<file path="src/rtl/mem_arbiter_pkg.sv">
// Shared definitions for the two-port memory arbiter: read FSM encoding,
// port identifiers and default bus widths.
package mem_arbiter_pkg;

  localparam int DEF_DW = 32;
  localparam int DEF_AW = 16;

  localparam int PORT_I = 0;
  localparam int PORT_D = 1;

  typedef enum logic [1:0] {
    ST_IDLE = 2'd0,
    ST_RD_I = 2'd1,
    ST_RD_D = 2'd2
  } state_e;

endpackage

</file>
<file path="src/rtl/mem_arbiter_if.sv">
// Bundle of the instruction port, data port and memory command signals.
// The slave modport is the arbiter's view; the master modport is the environment's view.
interface mem_arbiter_if
  import mem_arbiter_pkg::*;
#(
  parameter int DW = DEF_DW,
  parameter int AW = DEF_AW
) ();

  logic          i_req;
  logic [AW-1:0] i_addr;
  logic          i_gnt;
  logic          i_rvalid;
  logic [DW-1:0] i_rdata;

  logic          d_req;
  logic          d_we;
  logic [AW-1:0] d_addr;
  logic [DW-1:0] d_wdata;
  logic          d_gnt;
  logic          d_rvalid;
  logic [DW-1:0] d_rdata;

  logic          m_en;
  logic          m_we;
  logic [AW-1:0] m_addr;
  logic [DW-1:0] m_wdata;
  logic [DW-1:0] m_rdata;

  modport slave (
    input  i_req, i_addr, d_req, d_we, d_addr, d_wdata, m_rdata,
    output i_gnt, i_rvalid, i_rdata, d_gnt, d_rvalid, d_rdata,
           m_en, m_we, m_addr, m_wdata
  );

  modport master (
    output i_req, i_addr, d_req, d_we, d_addr, d_wdata, m_rdata,
    input  i_gnt, i_rvalid, i_rdata, d_gnt, d_rvalid, d_rdata,
           m_en, m_we, m_addr, m_wdata
  );

endinterface

</file>
<file path="src/rtl/mem_arbiter_pick.sv">
// Grant decision: D-port has priority unless the I-port is starved.
// Output is one-hot (indexed by PORT_I/PORT_D) or zero when disabled.
module mem_arb_pick
  import mem_arbiter_pkg::*;
(
  input  logic       en_i,
  input  logic       i_req_i,
  input  logic       d_req_i,
  input  logic       starve_i,
  output logic [1:0] gnt_o
);

  always_comb begin
    gnt_o = '0;
    if (en_i) begin
      if (i_req_i && (!d_req_i || starve_i)) begin
        gnt_o[PORT_I] = 1'b1;
      end else if (d_req_i) begin
        gnt_o[PORT_D] = 1'b1;
      end
    end
  end

endmodule

</file>
<file path="src/rtl/mem_arbiter.sv">
// Two-port (fetch/data) arbiter onto a single-port synchronous memory.
// Optional I-port anti-starvation forcing is enabled by MEM_ARB_STARVE_GUARD_EN.
//
//   state   | meaning
//   ST_IDLE | no read outstanding
//   ST_RD_I | fetch read outstanding, data returns this cycle
//   ST_RD_D | data-port read outstanding, data returns this cycle
module mem_arbiter
  import mem_arbiter_pkg::*;
#(
  parameter int DW           = DEF_DW,
  parameter int AW           = DEF_AW,
  parameter int STARVE_LIMIT = 4
) (
  input  logic          clk,
  input  logic          rst,
  mem_arbiter_if.slave  bus
);

  logic [1:0]    gnt;
  logic          starve;
  state_e        state_q, state_d;
  logic [AW-1:0] m_addr_q, m_addr_d;
  logic [DW-1:0] m_wdata_q, m_wdata_d;
  logic [DW-1:0] i_rdata_q, d_rdata_q;

`ifdef MEM_ARB_STARVE_GUARD_EN
  localparam int SW = (STARVE_LIMIT < 1) ? 1 : $clog2(STARVE_LIMIT + 1);
  logic [SW-1:0] starve_cnt_q, starve_cnt_d;

  assign starve = (starve_cnt_q == SW'(STARVE_LIMIT));

  always_comb begin
    starve_cnt_d = starve_cnt_q;
    if (gnt[PORT_I] || !bus.i_req) begin
      starve_cnt_d = '0;
    end else if (gnt[PORT_D] && !starve) begin
      starve_cnt_d = starve_cnt_q + 1'b1;
    end
  end

  always_ff @(posedge clk) begin
    if (!rst) starve_cnt_q <= '0;
    else      starve_cnt_q <= starve_cnt_d;
  end
`else
  // Fixed D-priority build: the limit has no effect.
  logic unused_limit;
  assign unused_limit = (STARVE_LIMIT != 0);
  assign starve       = 1'b0;
`endif

  mem_arb_pick u_pick (
    .en_i     (rst),
    .i_req_i  (bus.i_req),
    .d_req_i  (bus.d_req),
    .starve_i (starve),
    .gnt_o    (gnt)
  );

  assign bus.i_gnt = gnt[PORT_I];
  assign bus.d_gnt = gnt[PORT_D];
  assign bus.m_en  = |gnt;
  assign bus.m_we  = gnt[PORT_D] & bus.d_we;

  // Address/data follow the winner; they hold the last command when idle.
  always_comb begin
    m_addr_d  = m_addr_q;
    m_wdata_d = m_wdata_q;
    if (gnt[PORT_D]) begin
      m_addr_d  = bus.d_addr;
      m_wdata_d = bus.d_wdata;
    end else if (gnt[PORT_I]) begin
      m_addr_d  = bus.i_addr;
    end
  end

  assign bus.m_addr  = m_addr_d;
  assign bus.m_wdata = m_wdata_d;

  always_comb begin
    state_d = ST_IDLE;
    if (gnt[PORT_I]) begin
      state_d = ST_RD_I;
    end else if (gnt[PORT_D] && !bus.d_we) begin
      state_d = ST_RD_D;
    end
  end

  always_ff @(posedge clk) begin
    if (!rst) begin
      state_q   <= ST_IDLE;
      m_addr_q  <= '0;
      m_wdata_q <= '0;
      i_rdata_q <= '0;
      d_rdata_q <= '0;
    end else begin
      state_q   <= state_d;
      m_addr_q  <= m_addr_d;
      m_wdata_q <= m_wdata_d;
      if (state_q == ST_RD_I) i_rdata_q <= bus.m_rdata;
      if (state_q == ST_RD_D) d_rdata_q <= bus.m_rdata;
    end
  end

  // Returned data passes straight through; the held copy covers idle cycles.
  assign bus.i_rvalid = (state_q == ST_RD_I);
  assign bus.d_rvalid = (state_q == ST_RD_D);
  assign bus.i_rdata  = bus.i_rvalid ? bus.m_rdata : i_rdata_q;
  assign bus.d_rdata  = bus.d_rvalid ? bus.m_rdata : d_rdata_q;

endmodule

</file>
<file path="src/flat_wrapper.sv">
// flat-port wrapper written by rule: the top's interface ports become plain ports
module mem_arbiter_flat import mem_arbiter_pkg::*;
#(
  parameter int DW           = DEF_DW,
  parameter int AW           = DEF_AW,
  parameter int STARVE_LIMIT = 4
)
  (clk, rst, bus_i_req, bus_i_addr, bus_d_req, bus_d_we, bus_d_addr, bus_d_wdata, bus_m_rdata, bus_i_gnt, bus_i_rvalid, bus_i_rdata, bus_d_gnt, bus_d_rvalid, bus_d_rdata, bus_m_en, bus_m_we, bus_m_addr, bus_m_wdata);
  mem_arbiter_if #(.DW(DW), .AW(AW)) bus_i ();
  input  logic clk;
  input  logic rst;
  input wire logic [$bits(bus_i.i_req)-1:0] bus_i_req;
  input wire logic [$bits(bus_i.i_addr)-1:0] bus_i_addr;
  input wire logic [$bits(bus_i.d_req)-1:0] bus_d_req;
  input wire logic [$bits(bus_i.d_we)-1:0] bus_d_we;
  input wire logic [$bits(bus_i.d_addr)-1:0] bus_d_addr;
  input wire logic [$bits(bus_i.d_wdata)-1:0] bus_d_wdata;
  input wire logic [$bits(bus_i.m_rdata)-1:0] bus_m_rdata;
  output wire logic [$bits(bus_i.i_gnt)-1:0] bus_i_gnt;
  output wire logic [$bits(bus_i.i_rvalid)-1:0] bus_i_rvalid;
  output wire logic [$bits(bus_i.i_rdata)-1:0] bus_i_rdata;
  output wire logic [$bits(bus_i.d_gnt)-1:0] bus_d_gnt;
  output wire logic [$bits(bus_i.d_rvalid)-1:0] bus_d_rvalid;
  output wire logic [$bits(bus_i.d_rdata)-1:0] bus_d_rdata;
  output wire logic [$bits(bus_i.m_en)-1:0] bus_m_en;
  output wire logic [$bits(bus_i.m_we)-1:0] bus_m_we;
  output wire logic [$bits(bus_i.m_addr)-1:0] bus_m_addr;
  output wire logic [$bits(bus_i.m_wdata)-1:0] bus_m_wdata;
  assign bus_i.i_req = bus_i_req;
  assign bus_i.i_addr = bus_i_addr;
  assign bus_i.d_req = bus_d_req;
  assign bus_i.d_we = bus_d_we;
  assign bus_i.d_addr = bus_d_addr;
  assign bus_i.d_wdata = bus_d_wdata;
  assign bus_i.m_rdata = bus_m_rdata;
  assign bus_i_gnt = bus_i.i_gnt;
  assign bus_i_rvalid = bus_i.i_rvalid;
  assign bus_i_rdata = bus_i.i_rdata;
  assign bus_d_gnt = bus_i.d_gnt;
  assign bus_d_rvalid = bus_i.d_rvalid;
  assign bus_d_rdata = bus_i.d_rdata;
  assign bus_m_en = bus_i.m_en;
  assign bus_m_we = bus_i.m_we;
  assign bus_m_addr = bus_i.m_addr;
  assign bus_m_wdata = bus_i.m_wdata;
  mem_arbiter #(.DW(DW), .AW(AW), .STARVE_LIMIT(STARVE_LIMIT)) u_core (.clk(clk), .rst(rst), .bus(bus_i));
endmodule
</file>
<file path="config.mk">
export PLATFORM = asap7
export DESIGN_NAME = mem_arbiter_flat
export DESIGN_NICKNAME = d
export VERILOG_FILES = /design/src/rtl/mem_arbiter_pkg.sv /design/src/rtl/mem_arbiter_if.sv /design/src/rtl/mem_arbiter_pick.sv /design/src/rtl/mem_arbiter.sv /design/src/flat_wrapper.sv
export SDC_FILE = /design/constraint.sdc
export NUM_CORES = 1
export LEC_CHECK = 0
export BUFFER_PORTS_ARGS = -buffer_cell BUFx4_ASAP7_75t_R
export CORE_MARGIN = 1
export CORE_UTILIZATION = 30
export CORNER = WC
export DETAILED_ROUTE_END_ITERATION = 8
export SETUP_SLACK_MARGIN = 40.0
export SYNTH_ARGS = -nofsm -noshare
export SYNTH_HDL_FRONTEND = slang
export SYNTH_SLANG_ARGS = --single-unit
</file>
<file path="constraint.sdc">
# times in ps, capacitances in fF
create_clock -name clk -period 360 [get_ports clk]
set_input_delay 72 -clock clk [delete_from_list [all_inputs] [get_ports clk]]
set_output_delay 72 -clock clk [all_outputs]
set_load 2 [all_outputs]
</file>
# --- Word-level counts from Yosys, hierarchy flattened ---
# Cells that the tools add are included.
word_totals:
  ff_bits: 114
  in_bits: 101
  output_inout_bits: 118
  wordCells: 27
op_classes:
  n_eq_ne: 2
  muxes: 11
  bitwise_logic: 2
  n_reduce_logical: 6
ops:
  columns: ["operator", "count"]
  rows:
  - ["32-bit two-way mux", 3]
  - ["16-bit two-way mux", 2]
  - ["1-bit two-way mux", 4]
  - ["2-bit two-way mux", 2]
  - ["2-bit OR reduction", 2]
  - ["2-bit by 1-bit equality test with 1-bit output, second input constant", 1]
  - ["2-bit equality test, second input constant", 1]
  - ["1-bit logical AND", 2]
  - ["1-bit logical NOT", 2]
  - ["1-bit AND", 1]
  - ["1-bit inverter", 1]

# --- Longest topological paths before layout ---
# Gate-level depths: netlist (run 1).
depth:
  ltp_word: 7
  mapped_depth: 6
  depth_no_buf: 3

# --- Hierarchy ---
# A second synthesis (run 1) with hierarchy kept.
hier_totals:
  hier_cells: 637
  area_unflattened_um2: 82.625
by_module_without_submodules:
  columns: ["mod", "instances", "cells_per_inst", "area_each_um2", "seq_area_each_um2"]
  rows:
  - ["mem_arbiter", 1, 632, 82.144, 33.242]
  - ["mem_arb_pick", 1, 5, 0.481, 0.000]

# --- Worst setup path before layout (run 1) ---
# No wires, ideal clock.
synth_path:
  path_type: "reg2out"
  start: "register u_core.state_q[1]"
  end: "output port bus_d_rdata[10]"
  arrival_ps: 262.0
  t_required_ps: 288.0
  path_slack_ps: 26.0
  stages_incl_launch_ff: 6
  n_path_buf: 2
  cell_sequence: "DFFHQNx1 -> INVx1 -> BUFx3 -> BUFx3 -> AOI21x1 -> OR2x2"
synth_via:
  elab_chain_len: 2
synth_rtl:
  columns: ["item", "line", "rtl"]
  rows:
  - ["start: declaration", "mem_arbiter.sv:22", "state_e state_q, state_d;"]
  - ["start signal: assignment", "mem_arbiter.sv:98", "state_q <= state_d;"]
  - ["2-bit equality test", "mem_arbiter.sv:108", "assign bus.d_rvalid = (state_q == ST_RD_D);"]
  - ["32-bit two-way mux", "mem_arbiter.sv:110", "assign bus.d_rdata = bus.d_rvalid ? bus.m_rdata : d_rdata_q;"]
  - ["end: declaration", "flat_wrapper.sv:24", "output wire logic [$bits(bus_i.d_rdata)-1:0] bus_d_rdata;"]
# No other way between the ends.

# --- Final worst setup path (run 1) ---
layout_path:
  start: "register u_core.state_q[0]"
  end: "output port bus_i_rdata[17]"
layout_via:
  elab_chain_len: 2
layout_rtl:
  columns: ["item", "line", "rtl"]
  rows:
  - ["2-bit by 1-bit equality test with 1-bit output", "mem_arbiter.sv:107", "assign bus.i_rvalid = (state_q == ST_RD_I);"]
  - ["32-bit two-way mux", "mem_arbiter.sv:109", "assign bus.i_rdata = bus.i_rvalid ? bus.m_rdata : i_rdata_q;"]
  - ["end: declaration", "flat_wrapper.sv:21", "output wire logic [$bits(bus_i.i_rdata)-1:0] bus_i_rdata;"]
# No other way between the ends.

==> results of run 1 <==
## repair_timing
item	CTS	global route
cloned	6	4
endpoints found under the setup margin	135	149
setup buffers	44	14
hold buffers	1	2
gates resized for setup	114	53
pin swaps	52	20
endpoints found under the hold margin	1	2
## Yosys cell counts
cell        n
BUFx6f      6
OA211x2    32
OAI21x1    16
OAI22x1    16
AND2x2      1
BUFx2      61
BUFx4f      3
BUFx4       2
BUFx12f     3
AND2x4      1
INVx1       5
NAND2x1    66
AOI21x1    64
AO21x1     32
BUFx3      26
OR2x2      64
DFFHQNx1  114
INVx2       1
NOR2x1     32
INVx5       1
OA21x2    113
AND3x1     67
## layout make-up
cell class                 instances  area, sq um  share of cell area
multi-input combinational        504         50.1               0.358
timing repair buffer             430         45.9               0.328
sequential                       114         33.3               0.238
clock buffer                      22         5.09              0.0364
tap                              128         3.73              0.0267
clock inverter                     9         1.36             0.00969
inverter                           7        0.496             0.00354
## through the flow
step / power [mW] / setup TNS [ps] / setup WS, ps / std cells
2_1_floorplan: 0.451 / 0 / 38.9 / 726
3_3_place_gp: 0.528 / -1110 / -25.7 / 1112
3_5_place_dp: 0.528 / -1257 / -28.5 / 1112
4_1_cts: 0.942 / -10288 / -156 / 1194
5_1_grt: 0.972 / -11387 / -172 / 1214
6_report: 0.945 / -9742 / -153 / 1214
## registers in the layout, summed over array words and instances, names as in the netlist
register          count
u_core.d_rdata_q     32
u_core.state_q        2
u_core.m_wdata_q     32
u_core.i_rdata_q     32
u_core.m_addr_q      16
## logic make-up after synthesis
family | share of synthesized area
AOI/OAI and AO/OA | 0.321
and+or+nand+nor | 0.219
DFF | 0.359
buffers and inverters | 0.101
## worst max-delay path by stage
stage | from | to | slack [ps] | cells after the start
3_5_place_dp | u_core.state_q[1]$_SDFF_PP0_ | bus_i_rdata[22] | -28 | 6
4_1_cts | u_core.state_q[1]$_SDFF_PP0_ | bus_d_rdata[26] | -156 | 5
2_1_floorplan | u_core.state_q[1]$_SDFF_PP0_ | bus_i_rdata[10] | 39 | 4
3_3_place_gp | u_core.state_q[1]$_SDFF_PP0_ | bus_i_rdata[1] | -26 | 6
6_report | u_core.state_q[0]$_SDFF_PN0_ | bus_i_rdata[17] | -153 | 5
5_1_grt | u_core.state_q[1]$_SDFF_PP0_ | bus_d_rdata[26] | -172 | 5
## power by group through the flow
stage | Sequential [mW] | Clock, mW | Combinational, mW
floorplan | 0.331 | 0 | 0.120
CTS | 0.322 | 0.401 | 0.220
detailed placement | 0.332 | 0 | 0.196
global placement | 0.332 | 0 | 0.196
finish | 0.322 | 0.395 | 0.228
global route | 0.322 | 0.412 | 0.238
## metal layers
layer  up-vias  track usage  routed length, um
M6           0            0                  0
M7           -            0                  0
M5           0       0.0254                101
M4         101       0.0399                280
M3         405        0.141               1100
M2        4199        0.180               1030
M1        3164            -                  -
## critical path, delay by kind of cell, from the launching register on
family,cells,cell delay (ps)
buf+inv,3,113
flops,1,125
simple gates,2,75
==> run_results.csv, run 1 <==
group,metric,value,unit
cts,cts-root-to-sink-buffers,2,
cts,level_count_of_the_clock_h_tree,4,
floorplan,initial_utilization,0.306,
pwr,p_seq_frac,0.340,
synthesis,yosys_warnings,1,
synthesis,area_leader_netlist,"DFFHQNx1",
timing,timing.final.crit_period,513,ps
global_route,total_global_route_track_usage,0.0784,
floorplan,rows,64,
synthesis,netlist_area,92.6,sq um
job,maxCapViolations,0,
floorplan,die-area,383,sq um
worst_setup_path,required_time_of_the_critical_path,288,ps
timing,worst-slew-pin-transition,187,ps
detailed_routing,route.vias.total,7869,
timing,rsz0062_at_grt,"yes",
pwr,ir_drop,2490,uV
timing,worst_clock_skew,6.30,ps
synthesis,synth_top_area_frac,0.359,
worst_hold_path,hold_path_end,"u_core.m_wdata_q[13]$_SDFF_PN0_",
detailed_routing,first_iter_violations,109,
layout,antenna_cells_inserted,0,
worst_setup_path,critical_path.reg2reg.endpoint,"u_core.d_rdata_q[17]$_SDFF_PN0_",
worst_setup_path,cp_cell_sequence,"INVx5 -> BUFx12f -> AND3x1 -> OR2x2 -> BUFx4",
synthesis,post_synth.cell_area_avg,0.127,sq um
timing,postLayoutSetupSlackWorst,-153,ps
layout,areaGrowthSynthToFinish,51.2,%
timing,slew_violations,0,
worst_setup_path,crit_type,"reg -> out",
cts,cts_inserted_buffers,17,
worst_setup_path,worst-r2r-cell-count,6,
timing,hold_slack,9.48,ps
synthesis,postSynthCellCount,726,
worst_hold_path,hold_start,"bus_d_wdata[13]",
layout,final_core_utilization,0.463,
placed_design,placed_cell_area,123,sq um
layout,most-common-layout-cells,"BUFx2, BUFx4, OA21x2",
layout,drive_above_1_share,0.627,
floorplan,floorplan.die.height,19.6,um
pwr,pwr-share-clk,0.419,
timing,maxSlewHeadroom,0.416,
layout,finish.net_count,1175,
worst_hold_path,worst_hold_path_type,"in -> reg",
layout,nFillCells,1514,
timing,period_share,1.43,
pwr,part_of_the_power_in_combinational_logic,0.241,
worst_setup_path,worst-path-max-fanout,19,
detailed_routing,totalWireLength,2510,um
synthesis,flip_flop_and_latch_count_after_synthesis,114,
timing,hold_viol_final,0,
synthesis,synthDistinctLibCells,22,
global_route,globalRoute.totalOverflow,0,
worst_setup_path,worstReg2RegStart,"u_core.state_q[1]$_SDFF_PP0_",
synthesis,synth.yosys.seq_area_share,0.359,
cts,worst_setup_hold_path_clk_slew,24,ps
worst_hold_path,holdPathStages,2,
global_route,grt_pass1_vias,7394,
worst_setup_path,worst_setup_path_end_kind,"primary output",
detailed_routing,routed_via_density,6.48,
synthesis,ys_top_cells_by_area,"DFFHQNx1, OA21x2, AOI21x1",
worst_setup_path,crit_path_start_kind,"register",
outcome,run_status,"finished with violations",
cts,clockRootBuffer,"BUFx4",
pwr,cellInternalPower,0.696,mW
pwr,power.static_leakage,2270,nW
layout,final_area,140,sq um
placed_design,port_buffers,218,
floorplan,core_area,302,sq um
worst_setup_path,critical-path-slowest-cell,"DFFHQNx3",
pwr,power_switching,0.246,mW
global_route,maximum_number_of_pins_on_one_net_before_global_route_repair,50,
placed_design,globalplace.congestion,0.540,
cts,cts_tree,"done",
detailed_routing,route.antenna.remaining_nets,0,
outcome,failed_checks,"setup timing",
timing,max_clock_freq,1950,MHz
synthesis,postSynthNetCount,827,
timing,setup-violations-final,98,
placed_design,dp_hpwl,1780,um
detailed_routing,detailedRoute.firstPassIterationCount,4,
worst_setup_path,worst-endpoint-arrival,441,ps
floorplan,number_of_primary_i_o_pins,219,
layout,most_common_library_cell_in_the_layout_ignoring_fill_and_taps,"BUFx2",
pwr,switching_share,0.260,
cts,cts.sink_count,114,
detailed_routing,routed_wire_length_per_instance,2.06,um
worst_setup_path,max_stage_delay,125,ps
detailed_routing,route.detailed.drc,0,
pwr,power-per-cell-area,6750,nW/um^2
floorplan,die_w,19.6,um
cts,clk_latency,122,ps
global_route,grt_first_pass_wirelength,3850,um
worst_setup_path,r2r_slack,16,ps
Note: power is estimated with default switching activity, not from simulation.
==> run 2, diff against run 1 <==
--- a/config.mk
+++ b/config.mk
@@ -10,6 +10,7 @@
 export CORE_UTILIZATION = 30
 export CORNER = WC
 export DETAILED_ROUTE_END_ITERATION = 8
+export GPL_TIMING_DRIVEN = 0
 export SETUP_SLACK_MARGIN = 40.0
 export SYNTH_ARGS = -nofsm -noshare
 export SYNTH_HDL_FRONTEND = slang
==> run_results.csv, run 2 (synthesis gave the netlist of run 1 again) <==
group,metric,value,unit
floorplan,rows,64,
layout,most-common-layout-cells,"BUFx6f, DFFHQNx1, OA21x2",
worst_setup_path,critical_path.reg2reg.endpoint,"u_core.d_rdata_q[17]$_SDFF_PN0_",
pwr,power.static_leakage,2420,nW
layout,largestRegisters,"u_core.d_rdata_q: 32 flops, u_core.i_rdata_q: 32 flops, u_core.m_wdata_q: 32 flops",
timing,worst-slew-pin-transition,91.1,ps
global_route,total_global_route_track_usage,0.0830,
worst_setup_path,r2r_slack,13,ps
detailed_routing,route.detailed.drc,0,
worst_setup_path,worstReg2RegStart,"u_core.state_q[1]$_SDFF_PP0_",
worst_hold_path,worst_hold_path_type,"in -> reg",
placed_design,port_buffers,215,
pwr,ir_drop,2830,uV
timing,maxSlewHeadroom,0.715,
layout,finish.net_count,1148,
cts,clk_latency,123,ps
timing,rsz0062_at_grt,"yes",
placed_design,dp_hpwl,1920,um
cts,cts.sink_count,114,
timing,slew_violations,0,
timing,timing.final.crit_period,504,ps
detailed_routing,detailedRoute.firstPassIterationCount,4,
timing,period_share,1.40,
cts,worst_setup_hold_path_clk_slew,24,ps
floorplan,initial_utilization,0.306,
timing,max_clock_freq,1980,MHz
detailed_routing,wl_m2,1070,um
outcome,run_status,"finished with violations",
detailed_routing,routed_wire_length_per_instance,2.27,um
worst_setup_path,cp_cell_sequence,"INVx2 -> BUFx6f -> BUFx12f -> AND3x1 -> OR2x2 -> BUFx6f",
timing,setup_tns,-8987,ps
cts,cts-root-to-sink-buffers,2,
global_route,globalRoute.totalOverflow,0,
detailed_routing,routed-wl-m3,1230,um
layout,areaGrowthSynthToFinish,53.5,%
global_route,maximum_number_of_pins_on_one_net_before_global_route_repair,17,
global_route,grt_pass1_vias,7447,
cts,clockRootBuffer,"BUFx4",
worst_setup_path,worst-path-max-fanout,5,
layout,nFillCells,1535,
timing,worst_clock_skew,7.59,ps
floorplan,die_w,19.6,um
worst_setup_path,critical-path-top-cell-by-count,"BUFx6f",
cts,cts_tree,"done",
worst_hold_path,hold_start,"bus_i_req",
pwr,power-per-cell-area,6710,nW/um^2
layout,antenna_cells_inserted,0,
pwr,fin_total_pwr,0.954,mW
layout,most_common_library_cell_in_the_layout_ignoring_fill_and_taps,"BUFx6f",
worst_setup_path,max_stage_delay,98,ps
detailed_routing,route.antenna.remaining_nets,0,
cts,cts_inserted_buffers,17,
layout,drive_above_1_share,0.620,
worst_setup_path,worst-endpoint-arrival,432,ps
timing,setup-violations-final,98,
cts,level_count_of_the_clock_h_tree,4,
detailed_routing,first_iter_violations,95,
detailed_routing,highest-signal-layer,"M5",
global_route,grt_first_pass_wirelength,4010,um
floorplan,floorplan.die.height,19.6,um
worst_hold_path,hold_path_end,"u_core.m_addr_q[0]$_SDFF_PN0_",
worst_setup_path,worst-r2r-cell-count,7,
floorplan,die-area,383,sq um
timing,postLayoutSetupSlackWorst,-144,ps
placed_design,globalplace.congestion,0.528,
detailed_routing,wl_m4,317,um
detailed_routing,route.vias.total,7852,
floorplan,number_of_primary_i_o_pins,219,
job,maxCapViolations,0,
floorplan,core_area,302,sq um
worst_setup_path,crit_type,"reg -> out",
detailed_routing,routed_via_density,6.61,
timing,hold_viol_final,0,
worst_setup_path,crit_path_start_kind,"register",
worst_setup_path,required_time_of_the_critical_path,288,ps
worst_setup_path,critical-path-slowest-cell,"DFFHQNx1",
outcome,failed_checks,"setup timing",
worst_setup_path,worst_setup_path_end_kind,"primary output",
detailed_routing,totalWireLength,2700,um
worst_hold_path,holdPathStages,4,
[run 2: cell count changes in the layout (fill, tap and decap cells not counted), moves of 4 or more]
cell and change:
AND3x1 -5, BUFx2 -46, BUFx6f +44, AND3x4 +4
BUFx4 -46, BUFx12f +14, BUFx3 +16
[run 2: where the power goes]
| part | internal (mW) | switching, mW |
|---|---|---|
| Combinational | 0.143 | 0.0954 |
| Clock | 0.245 | 0.147 |
| Sequential | 0.312 | 0.00880 |
| Total | 0.700 | 0.252 |
[run 2: layer usage]
metal / GRT usage / up-vias
M2: 0.178 / 4208
M1: - / 3111
M7: 0 / -
M5: 0.0197 / 0
M4: 0.0519 / 99
M6: 0 / 0
M3: 0.157 / 434
[run 2: cell type report]
class	instances	area [sq um]	share of cell area
sequential	114	33.2	0.234
buffer	101	13.5	0.0953
inverter	7	0.423	0.00298
clock inverter	10	1.20	0.00841
tap	128	3.73	0.0263
timing repair buffer	302	34.4	0.242
clock buffer	22	5.00	0.0352
multi-input combinational	504	50.5	0.356
[run 2: worst max path at each step]
| stage | cells after the start | to | slack (ps) | from |
|---|---|---|---|---|
| after floorplan | 4 | bus_i_rdata[10] | 39 | u_core.state_q[1]$_SDFF_PP0_ |
| after global placement | 5 | bus_i_rdata[15] | -39 | u_core.state_q[1]$_SDFF_PP0_ |
| after detailed placement | 5 | bus_i_rdata[15] | -42 | u_core.state_q[1]$_SDFF_PP0_ |
| after CTS | 6 | bus_i_rdata[13] | -148 | u_core.state_q[0]$_SDFF_PN0_ |
| after global routing | 6 | bus_d_rdata[13] | -162 | u_core.state_q[1]$_SDFF_PP0_ |
| final | 6 | bus_d_rdata[13] | -144 | u_core.state_q[1]$_SDFF_PP0_ |
[run 2: what timing repair did]
action / CTS / global route
gates cloned: 3 / 9
hold buffers: 1 / 0
setup buffers: 45 / 29
endpoints found under the setup margin: 119 / 121
endpoints found under the hold margin: 1 / 0
resized for setup: 179 / 149
pin swaps: 43 / 57
[run 2: critical path: cells and delay by family, from the launching register on]
| kind | cells | cell delay (ps) |
|---|---|---|
| AND/OR/NAND/NOR | 2 | 72 |
| flip-flops | 1 | 98 |
| buffers and inverters | 4 | 137 |
[run 2: stage by stage]
step           area, sq um  hold slack (ps)  setup WS [ps]  utilization  instances
6_report               142             15.7           -144        0.470       1188
5_1_grt                142             11.6           -162        0.470       1188
4_1_cts                134             16.2           -148        0.442       1150
3_5_place_dp           119              104          -41.8        0.393       1069
3_3_place_gp           119              104          -39.2        0.393       1069
2_1_floorplan         93.2             88.8           38.9            -        726
==> run 3, diff against run 2 <==
--- a/config.mk
+++ b/config.mk
@@ -5,6 +5,7 @@
 export SDC_FILE = /design/constraint.sdc
 export NUM_CORES = 1
 export LEC_CHECK = 0
+export ABC_AREA = 1
 export BUFFER_PORTS_ARGS = -buffer_cell BUFx4_ASAP7_75t_R
 export CORE_MARGIN = 1
 export CORE_UTILIZATION = 30
==> run_results.csv, run 3 <==
group,metric,value,unit
outcome,run_status,"finished with violations",
outcome,failed_checks,"setup timing",
worst_setup_path,worst-endpoint-arrival,446,ps
timing,hold_viol_final,0,
timing,slew_violations,0,
worst_setup_path,critical-path-slowest-cell,"DFFHQNx2",
layout,drive_above_1_share,0.656,
global_route,grt_pass1_vias,6852,
synthesis,ys_dominant_reg_cell,"DFFHQNx1",
global_route,maximum_number_of_pins_on_one_net_before_global_route_repair,17,
detailed_routing,routed-wl-m3,1110,um
worst_setup_path,max_stage_delay,112,ps
synthesis,synth.most_common_cell,"NAND2x1",
layout,areaGrowthSynthToFinish,73.5,%
global_route,total_global_route_track_usage,0.0761,
floorplan,rows,63,
floorplan,die-area,366,sq um
detailed_routing,route.detailed.drc,0,
worst_setup_path,critical-path-top-cell-by-count,"BUFx6f",
job,maxCapViolations,0,
timing,max_clock_freq,1930,MHz
cts,cts.sink_count,114,
pwr,power-per-cell-area,6290,nW/um^2
floorplan,number_of_primary_i_o_pins,219,
floorplan,core_area,290,sq um
placed_design,dp_hpwl,1590,um
layout,fin_cells,1262,
cts,cts_inserted_buffers,17,
placed_design,globalplace.congestion,0.526,
synthesis,flip_flop_and_latch_count_after_synthesis,114,
timing,period_share,1.44,
synthesis,netlist_area,88.0,sq um
detailed_routing,wl_m2,848,um
synthesis,synthDistinctLibCells,19,
detailed_routing,routed_wire_length_per_instance,1.85,um
detailed_routing,first_iter_violations,70,
synthesis,synth_top_area_frac,0.378,
timing,rsz0062_at_grt,"yes",
detailed_routing,routed_via_density,5.58,
pwr,ir_drop,2720,uV
layout,antenna_cells_inserted,0,
detailed_routing,totalWireLength,2340,um
placed_design,port_buffers,216,
synthesis,area_leader_netlist,"DFFHQNx1",
timing,setup-violations-final,129,
floorplan,floorplan.die.height,19.1,um
detailed_routing,route.vias.total,7044,
cts,worst_setup_hold_path_clk_slew,23,ps
detailed_routing,wl_m4,279,um
synthesis,postSynth.asyncResetShare,0,
global_route,globalRoute.totalOverflow,0,
floorplan,die_w,19.1,um
timing,maxSlewHeadroom,0.654,
layout,most-common-layout-cells,"NAND2x2, BUFx6f, BUFx2",
worst_setup_path,crit_type,"reg -> out",
global_route,grt_first_pass_wirelength,3470,um
pwr,power.static_leakage,2700,nW
layout,largestRegisters,"u_core.d_rdata_q: 32 flops, u_core.i_rdata_q: 32 flops, u_core.m_wdata_q: 32 flops",
floorplan,initial_utilization,0.303,
cts,clockRootBuffer,"BUFx4",
placed_design,placed_cells_incl_taps,1038,
layout,final_core_utilization,0.526,
timing,worst-slew-pin-transition,111,ps
detailed_routing,detailedRoute.firstPassIterationCount,3,
cts,cts-root-to-sink-buffers,2,
worst_setup_path,worst_setup_path_end_kind,"primary output",
timing,postLayoutSetupSlackWorst,-158,ps
synthesis,postSynthCellCount,696,
layout,finish.net_count,1224,
worst_setup_path,worst-path-max-fanout,6,
detailed_routing,route.antenna.remaining_nets,0,
synthesis,ys_top_cells_by_area,"DFFHQNx1, NAND2x1, AOI21x1",
cts,level_count_of_the_clock_h_tree,4,
cts,clk_latency,121,ps
synthesis,netlist_top_cells_count,"NAND2x1, DFFHQNx1, AND2x2, AO21x1, AOI21x1",
cts,cts_tree,"done",
synthesis,postSynthNetCount,797,
synthesis,yosys_warnings,1,
worst_setup_path,required_time_of_the_critical_path,288,ps
worst_setup_path,cp_cell_sequence,"BUFx6f -> NOR2x2 -> BUFx6f -> BUFx3 -> NAND2x1 -> NAND2x1 -> BUFx6f",
synthesis,post_synth.cell_area_avg,0.126,sq um
layout,most_common_library_cell_in_the_layout_ignoring_fill_and_taps,"NAND2x2",
timing,worst_clock_skew,7.54,ps
timing,timing.final.crit_period,518,ps
worst_hold_path,worst_hold_path_type,"in -> reg",
synthesis,synth.yosys.seq_area_share,0.378,
worst_setup_path,crit_path_start_kind,"register",
-- run 3: worst paths after layout --
check                                  from                         endpoint  slack, ps  cells past startpoint
max            u_core.state_q[0]$_SDFF_PN0_                  bus_i_rdata[31]       -158                      7
min                         bus_d_wdata[25]  u_core.m_wdata_q[25]$_SDFF_PN0_          5                      3
max reg2reg    u_core.state_q[1]$_SDFF_PP0_   u_core.i_rdata_q[0]$_SDFF_PN0_       -149                     15
min reg2reg  u_core.m_wdata_q[9]$_SDFF_PN0_   u_core.m_wdata_q[9]$_SDFF_PN0_         95                      3
-- run 3: area by class of cell --
class,instances,area [sq um]
buffer,42,6.46
clock buffer,23,5.44
clock inverter,9,1.28
fill,1502,138
inverter,67,3.51
multi-input combinational,473,53.9
sequential,114,33.3
tap,126,3.67
timing repair buffer,408,45.1
-- run 3: kinds of logic after synthesis --
| group | after synthesis | synth area share |
|---|---|---|
| flops | 114 | 0.378 |
| buf+inv | 109 | 0.0909 |
| compound gates | 129 | 0.150 |
| simple gates | 344 | 0.382 |
-- run 3: through the flow --
step	power, mW	setup WS, ps	setup TNS, ps	hold slack [ps]	cell area [sq um]
after floorplan	0.421	2.56	0	67.3	90.4
after global placement	0.494	-79.4	-7547	93.5	116
after detailed placement	0.494	-79.5	-7559	92.5	116
after CTS	0.940	-164	-10208	0.102	140
after global routing	0.988	-176	-12420	0.0766	153
final	0.960	-158	-10424	5.01	153
-- run 3: what timing repair did --
action                                  CTS  global route
resized for setup                       259           201
pin swaps                                86            94
endpoints found under the hold margin    32             9
gates cloned                              9             5
hold buffers                             34             9
setup buffers                            75            60
endpoints found under the setup margin  181           180
-- run 3: critical path, delay by kind of cell (launching register included) --
kind	cells	cell delay (ps)
buffers and inverters	4	148
DFF	1	112
and+or+nand+nor	3	64
-- run 3: layer usage --
metal | global-route usage | vias up | part of all wire
M1 | - | 2974 | -
M2 | 0.154 | 3624 | 0.36
M3 | 0.146 | 339 | 0.48
M4 | 0.0512 | 107 | 0.12
M5 | 0.0234 | 0 | 0.042
M6 | 0 | 0 | 0
M7 | 0 | - | 0
-- run 3: report_power, final --
part / switching, mW / internal (mW) / total (mW)
Sequential: 0.00419 / 0.312 / 0.316
Combinational: 0.103 / 0.130 / 0.235
Clock: 0.144 / 0.265 / 0.409
Total: 0.251 / 0.707 / 0.960
